`src/rtl/branch_trace_buffer_if.sv`:
```
// Branch event stream in, FIFO read port and status out; clk/reset stay plain ports.
interface branch_trace_buffer_if #(parameter int AW = 4);
  logic        clear;
  logic        ev_valid;
  logic [31:0] ev_pc;
  logic        ev_taken;
  logic        ev_slot_nop;
  logic        ev_slot_auto;
  logic        rd_valid;
  logic        rd_ready;
  logic [31:0] rd_pc;
  logic        rd_taken;
  logic [1:0]  rd_slot_kind;
  logic [15:0] rd_seq;
  logic [AW:0] count;
  logic        full;
  logic        empty;
  logic [15:0] drop_count;

  modport master (
    output clear, ev_valid, ev_pc, ev_taken, ev_slot_nop, ev_slot_auto, rd_ready,
    input  rd_valid, rd_pc, rd_taken, rd_slot_kind, rd_seq, count, full, empty, drop_count
  );

  modport slave (
    input  clear, ev_valid, ev_pc, ev_taken, ev_slot_nop, ev_slot_auto, rd_ready,
    output rd_valid, rd_pc, rd_taken, rd_slot_kind, rd_seq, count, full, empty, drop_count
  );
endinterface

```
`src/rtl/branch_trace_buffer.sv`:
```
// Sequence-tagged branch event FIFO, first-word fall-through read, one push/pop per cycle.
// Events arriving while full (and not popping) are dropped and counted with saturation.
module branch_trace_buffer #(
  parameter int DEPTH = 16,
  parameter int AW    = 4
) (
  input logic                i_clk,
  input logic                i_reset,
  branch_trace_buffer_if.slave bus
);
  typedef struct packed {
    logic [31:0] pc;
    logic        taken;
    logic [1:0]  kind;
    logic [15:0] seq;
  } entry_t;

  localparam logic [AW:0] LP_DEPTH = (AW+1)'(DEPTH);

  entry_t        r_mem [DEPTH];
  logic [AW-1:0] r_wr_ptr;
  logic [AW-1:0] r_rd_ptr;
  logic [AW:0]   r_count;
  logic [15:0]   r_seq;
  logic [15:0]   r_drop;

  logic          w_full;
  logic          w_empty;
  logic          w_pop;
  logic          w_push;
  logic          w_drop;
  logic [1:0]    w_kind;
  entry_t        w_wr_entry;
  entry_t        w_head;

  assign w_full  = (r_count == LP_DEPTH);
  assign w_empty = (r_count == '0);
  assign w_pop   = !w_empty && bus.rd_ready;
  // A pop in the same cycle frees the slot, so a full FIFO can still accept.
  assign w_push  = bus.ev_valid && (!w_full || w_pop);
  assign w_drop  = bus.ev_valid && w_full && !w_pop;

  always_comb begin
    w_kind = 2'd0;
    if (bus.ev_slot_nop) begin
      w_kind = 2'd2;
    end else if (bus.ev_slot_auto) begin
      w_kind = 2'd1;
    end
  end

  assign w_wr_entry = '{pc: bus.ev_pc, taken: bus.ev_taken, kind: w_kind, seq: r_seq};

  always_ff @(posedge i_clk) begin
    if (w_push && !bus.clear) begin
      r_mem[r_wr_ptr] <= w_wr_entry;
    end
  end

  always_ff @(posedge i_clk or posedge i_reset) begin
    if (i_reset) begin
      r_wr_ptr <= '0;
      r_rd_ptr <= '0;
      r_count  <= '0;
      r_seq    <= '0;
      r_drop   <= '0;
    end else if (bus.clear) begin
      r_wr_ptr <= '0;
      r_rd_ptr <= '0;
      r_count  <= '0;
      r_seq    <= '0;
      r_drop   <= '0;
    end else begin
      if (w_push) begin
        r_wr_ptr <= r_wr_ptr + AW'(1);
      end
      if (w_pop) begin
        r_rd_ptr <= r_rd_ptr + AW'(1);
      end
      case ({w_push, w_pop})
        2'b10:   r_count <= r_count + (AW+1)'(1);
        2'b01:   r_count <= r_count - (AW+1)'(1);
        default: r_count <= r_count;
      endcase
      // Sequence advances on dropped events too, leaving a visible gap.
      if (bus.ev_valid) begin
        r_seq <= r_seq + 16'd1;
      end
      if (w_drop && (r_drop != 16'hFFFF)) begin
        r_drop <= r_drop + 16'd1;
      end
    end
  end

  assign w_head = r_mem[r_rd_ptr];

  assign bus.rd_valid     = !w_empty;
  assign bus.rd_pc        = w_head.pc;
  assign bus.rd_taken     = w_head.taken;
  assign bus.rd_slot_kind = w_head.kind;
  assign bus.rd_seq       = w_head.seq;
  assign bus.count        = r_count;
  assign bus.full         = w_full;
  assign bus.empty        = w_empty;
  assign bus.drop_count   = r_drop;
endmodule

```
`src/flat_wrapper.sv`:
```
// flat-port wrapper written by rule: the top's interface ports become plain ports
module branch_trace_buffer_flat 
#(
  parameter int DEPTH = 16,
  parameter int AW    = 4
)
  (i_clk, i_reset, bus_clear, bus_ev_valid, bus_ev_pc, bus_ev_taken, bus_ev_slot_nop, bus_ev_slot_auto, bus_rd_ready, bus_rd_valid, bus_rd_pc, bus_rd_taken, bus_rd_slot_kind, bus_rd_seq, bus_count, bus_full, bus_empty, bus_drop_count);
  branch_trace_buffer_if #(.AW(AW)) bus_i ();
  input logic i_clk;
  input logic i_reset;
  input wire logic [$bits(bus_i.clear)-1:0] bus_clear;
  input wire logic [$bits(bus_i.ev_valid)-1:0] bus_ev_valid;
  input wire logic [$bits(bus_i.ev_pc)-1:0] bus_ev_pc;
  input wire logic [$bits(bus_i.ev_taken)-1:0] bus_ev_taken;
  input wire logic [$bits(bus_i.ev_slot_nop)-1:0] bus_ev_slot_nop;
  input wire logic [$bits(bus_i.ev_slot_auto)-1:0] bus_ev_slot_auto;
  input wire logic [$bits(bus_i.rd_ready)-1:0] bus_rd_ready;
  output wire logic [$bits(bus_i.rd_valid)-1:0] bus_rd_valid;
  output wire logic [$bits(bus_i.rd_pc)-1:0] bus_rd_pc;
  output wire logic [$bits(bus_i.rd_taken)-1:0] bus_rd_taken;
  output wire logic [$bits(bus_i.rd_slot_kind)-1:0] bus_rd_slot_kind;
  output wire logic [$bits(bus_i.rd_seq)-1:0] bus_rd_seq;
  output wire logic [$bits(bus_i.count)-1:0] bus_count;
  output wire logic [$bits(bus_i.full)-1:0] bus_full;
  output wire logic [$bits(bus_i.empty)-1:0] bus_empty;
  output wire logic [$bits(bus_i.drop_count)-1:0] bus_drop_count;
  assign bus_i.clear = bus_clear;
  assign bus_i.ev_valid = bus_ev_valid;
  assign bus_i.ev_pc = bus_ev_pc;
  assign bus_i.ev_taken = bus_ev_taken;
  assign bus_i.ev_slot_nop = bus_ev_slot_nop;
  assign bus_i.ev_slot_auto = bus_ev_slot_auto;
  assign bus_i.rd_ready = bus_rd_ready;
  assign bus_rd_valid = bus_i.rd_valid;
  assign bus_rd_pc = bus_i.rd_pc;
  assign bus_rd_taken = bus_i.rd_taken;
  assign bus_rd_slot_kind = bus_i.rd_slot_kind;
  assign bus_rd_seq = bus_i.rd_seq;
  assign bus_count = bus_i.count;
  assign bus_full = bus_i.full;
  assign bus_empty = bus_i.empty;
  assign bus_drop_count = bus_i.drop_count;
  branch_trace_buffer #(.DEPTH(DEPTH), .AW(AW)) u_core (.i_clk(i_clk), .i_reset(i_reset), .bus(bus_i));
endmodule
```
`config.mk`:
```
export PLATFORM = asap7
export DESIGN_NAME = branch_trace_buffer_flat
export DESIGN_NICKNAME = d
export VERILOG_FILES = /design/src/rtl/branch_trace_buffer_if.sv /design/src/rtl/branch_trace_buffer.sv /design/src/flat_wrapper.sv
export SDC_FILE = /design/constraint.sdc
export NUM_CORES = 1
export LEC_CHECK = 0
export BUFFER_PORTS_ARGS = -buffer_cell BUFx4_ASAP7_75t_R
export CAP_MARGIN = 10
export CORE_ASPECT_RATIO = 0.8
export CORE_MARGIN = 1.2
export CORE_UTILIZATION = 40
export CORNER = TC
export DETAILED_ROUTE_END_ITERATION = 8
export SLEW_MARGIN = 25
export SYNTH_ARGS = -nofsm -noshare
export SYNTH_HDL_FRONTEND = slang
export SYNTH_SLANG_ARGS = --single-unit
```
`constraint.sdc`:
```
# times in ps, capacitances in fF
create_clock -name i_clk -period 450 [get_ports i_clk]
set_input_delay 45 -clock i_clk [delete_from_list [all_inputs] [get_ports i_clk]]
set_output_delay 45 -clock i_clk [all_outputs]
set_load 2 [all_outputs]
```
==> results.txt <==
- Summed over all nets, wire length on M3 after detailed routing comes to 6990 µm.
* Initial Utilization: 0.405
* Average via count per standard cell: 8.17
* Final core utilization: 0.444
- CORE AREA: 1460 µm²
* Slew Limit Headroom: 0.334
- Clock-pin slew was measured on the worst setup and hold paths at 23 ps.
* Total length of routed M4 wires: 1470 µm
- Of the post-synthesis cell area, the dominant cell type holds 0.402.
- The floorplan step set the die width to 45.4 µm.
- For this run, the detailed router's first-pass iteration total came to 4.
* Min cycle time layout: 462 ps
* Post-Syn Area: 592 µm²
* Cells taking the most area after synthesis: DFFHQNx1, AO21x1, NAND2x1
* Number of cells in the finished layout apart from fillers: 5128
* Placed cell count: 4918
- Fraction of final layout cells with drive strength greater than 1: 0.310
- The first global-routing pass estimated 21800 µm of wire.
- Xor-xnor portion of the synthesized cell area: 0.00461
- Data on the critical path arrives at its endpoint at 417 ps.
- Number of remaining DRC errors: 0
- Number of pins exceeding their max-slew limit in the final report: 0
* TritonCTS clock tree: done
- For this run, the top clock speed supported by timing is 2160 MHz.
* Type of element capturing the critical path: output port
- The average instance in the mapped netlist occupies 0.125 µm².
* Worst Path Max Fanout: 44
- Async S/R FF share, synth: 0.0523
- The critical path is of the register to output port type.
* FP Rows: 126
- Static leakage: 688 nW
- Detailed Route WL: 15400 µm
- IO Port Bufs: 114
* FF/Latch Area: 255 µm²
- At the worst endpoint, the required time is 405 ps.
- The most used flip-flop cell after synthesis is DFFHQNx1.
- Overall routing resource usage: 0.105
- Dividing total power by cell area gives a power density of 12500 nW/µm².
* Max-cap check violation count: 0
- M2 Wirelength: 6720 µm
- Setup violations remaining at the end of the flow were counted as 17.
- Counting distinct cell types in the post-synthesis netlist gives 33.
- Once detail routing completed, the nets flagged for antenna violations numbered 0.
- The share of the Yosys chip area taken by registers is 0.431.
* NumNets Final: 4818
* # diodes: 0
* Maximum number of pins on one net before global-route repair: 105
- The library cells used most frequently in the layout, excluding fill and tap cells, are DFFHQNx1, AO21x1, NAND2x1.
- From synthesis to final layout, the design area changed by 9.60%.
* Routed length per instance: 3.00 µm
- Multi-input gate area: 285 µm²
- Counting every instance in the synthesized netlist gives 4741.
- Fill cells: 7306
- Total gr overflow: 0
- In this run, CTS created clock tree buffers numbering 47.
- Via count: 41900
* Compound-gate portion of the synthesized area: 0.248
* Startpoint type of the worst setup path: register
- Post-layout total power: 8.10 mW
- Final worst-path setup slack: -12.0 ps
- Overall die area: 1670 µm²
- The final reports fail on negative setup slack.
- The worst hold path belongs to the class primary input to register.
* HPWL Detailed: 8210 µm
* Max Buffers Root-to-Sink: 3
- H-tree Lvls: 2
* RSZ-0062 raised after global routing: true
- Clock latency on the worst-skew pair: 90 ps
* Synthesized-area fraction occupied by and/or/nand/nor cells: 0.228
- Outcome: complete, but fails checks
- Fraction of the mapped netlist area in adder cells: 0.000690
- Once placement finished, the instance area stood at 597 µm².
- After routing the design area is 648 µm².
- Violation count after the first detailed-routing iteration: 948
- Pin placement for this block handled 115 I/O pins.
* Main combinational cell family by area after synthesis: compound AO/OA/AOI/OAI gates
- Worst vdd ir: 0.00458 V
- Final period utilization: 1.03
- The via count of the first global-routing pass is 35400.
- Routability-driven placement finished with a final weighted congestion of 0.553.
* Most common library cell in the layout ignoring fill and taps: DFFHQNx1
- The tree is rooted in a BUFx16f.
* Transition at the pin with the smallest max-transition slack: 213 ps
- For this run, the number of Yosys warnings is 1.
- Post-Place Worst Slack: 56.4 ps
- Final clock skew: 10.3 ps
* Clock Sink Count: 861
- After synthesis the netlist holds a flip-flop and latch count of 861.
* Die height: 36.8 µm
- The number of hold-slack violations in the final timing report was 0.
- DFFHQNx1 takes more of the synthesized area than any other cell.
[synthesized netlist by cell type (4+ instances only)]
cell and number:
DFFHQNx1 816, AO21x1 746, NAND2x1 523, INVx1 435
AND2x2 395, BUFx2 388, OA211x2 365, NOR2x1 315
OA21x2 210, OR3x1 129, AOI21x1 119, AND3x1 102
DFFASRHQNx1 45, OR2x2 26, OAI21x1 24, BUFx3 17
OR4x1 16, BUFx6f 15, XNOR2x2 11, AND4x1 8
BUFx4f 8, OR5x1 6, XOR2x2 6, AOI211x1 4
[report_power, final]
group	total, mW	internal, mW	switching, mW
clock network	2.10	1.26	0.832
logic	3.01	1.70	1.31
registers	2.99	2.79	0.200
[what timing repair did]
action	4_1_cts	5_1_grt
endpoints found under the setup margin	51	51
gates cloned	33	27
resized for setup	133	96
hold buffers	38	2
setup buffers	11	13
endpoints found under the hold margin	276	20
pin swaps	28	56
[final cells by class]
type | count | area share
well taps | 316 | 0.0142
tie cells | 45 | 0.00304
clock inverters | 11 | 0.00144
inverters | 435 | 0.0299
flip-flops and latches | 861 | 0.393
clock buffers | 74 | 0.0392
repair buffers | 370 | 0.0792
multi-input cells | 3016 | 0.440
[worst max-delay path: stages, from the launching register on]
cell	delay (ps)
DFFASRHQNx1	70
BUFx2	35
BUFx12f	24
OA211x2	66
OR3x1	31
AND3x1	19
AO21x2	31
BUFx6f	21
[path summary, 6_finish.rpt]
path / depth (start not counted) / startpoint / slack, ps / to
min in group asynchronous: 4 / i_reset / 12 / u_core.bus.drop_count[2]
setup / recovery: 7 / u_core.r_rd_ptr[1] / -12 / bus_rd_seq[13]
hold reg to reg: 1 / u_core.r_mem[6][10] / 52 / u_core.r_mem[6][10]
max in group asynchronous: 6 / i_reset / 324 / u_core.r_seq[15]
setup reg to reg: 7 / u_core.bus.count[4] / 42 / u_core.r_mem[1][30]
hold / removal: 3 / bus_ev_pc[19] / 12 / u_core.r_mem[14][38]
[per-stage QoR]
step                      setup TNS, ps  hold slack, ps
after floorplan                       0            50.0
after global placement                0            51.4
after detailed placement              0            51.6
after CTS                         -21.3          0.0992
after global routing               -633            2.74
final                             -72.2            12.1
[state kept, by name (all words and copies together), names as in the netlist]
signal	cells
u_core.bus.count	5
u_core.bus.drop_count	16
u_core.r_mem	816
u_core.r_rd_ptr	4
u_core.r_seq	16
u_core.r_wr_ptr	4
[per-layer routing]
metal / vias to the layer above / global-route usage / share of wire
M6: 0 / 0 / 0
M7: - / 0 / 0
M4: 180 / 0.0184 / 0.095
M3: 2343 / 0.200 / 0.45
M2: 23800 / 0.280 / 0.44
M1: 15600 / - / -
M5: 0 / 0.0123 / 0.015
[cell families (layout without fill, tap and decap cells)]
family | count (synthesis) | in the layout
fa+ha+maj | 2 | 2
xor+xnor | 17 | 17
simple gates | 1527 | 1527
compound gates | 1470 | 1470
flops | 861 | 861
buf+inv | 863 | 890
other cells | 1 | 45
Note: power is estimated with default switching activity, not from simulation.
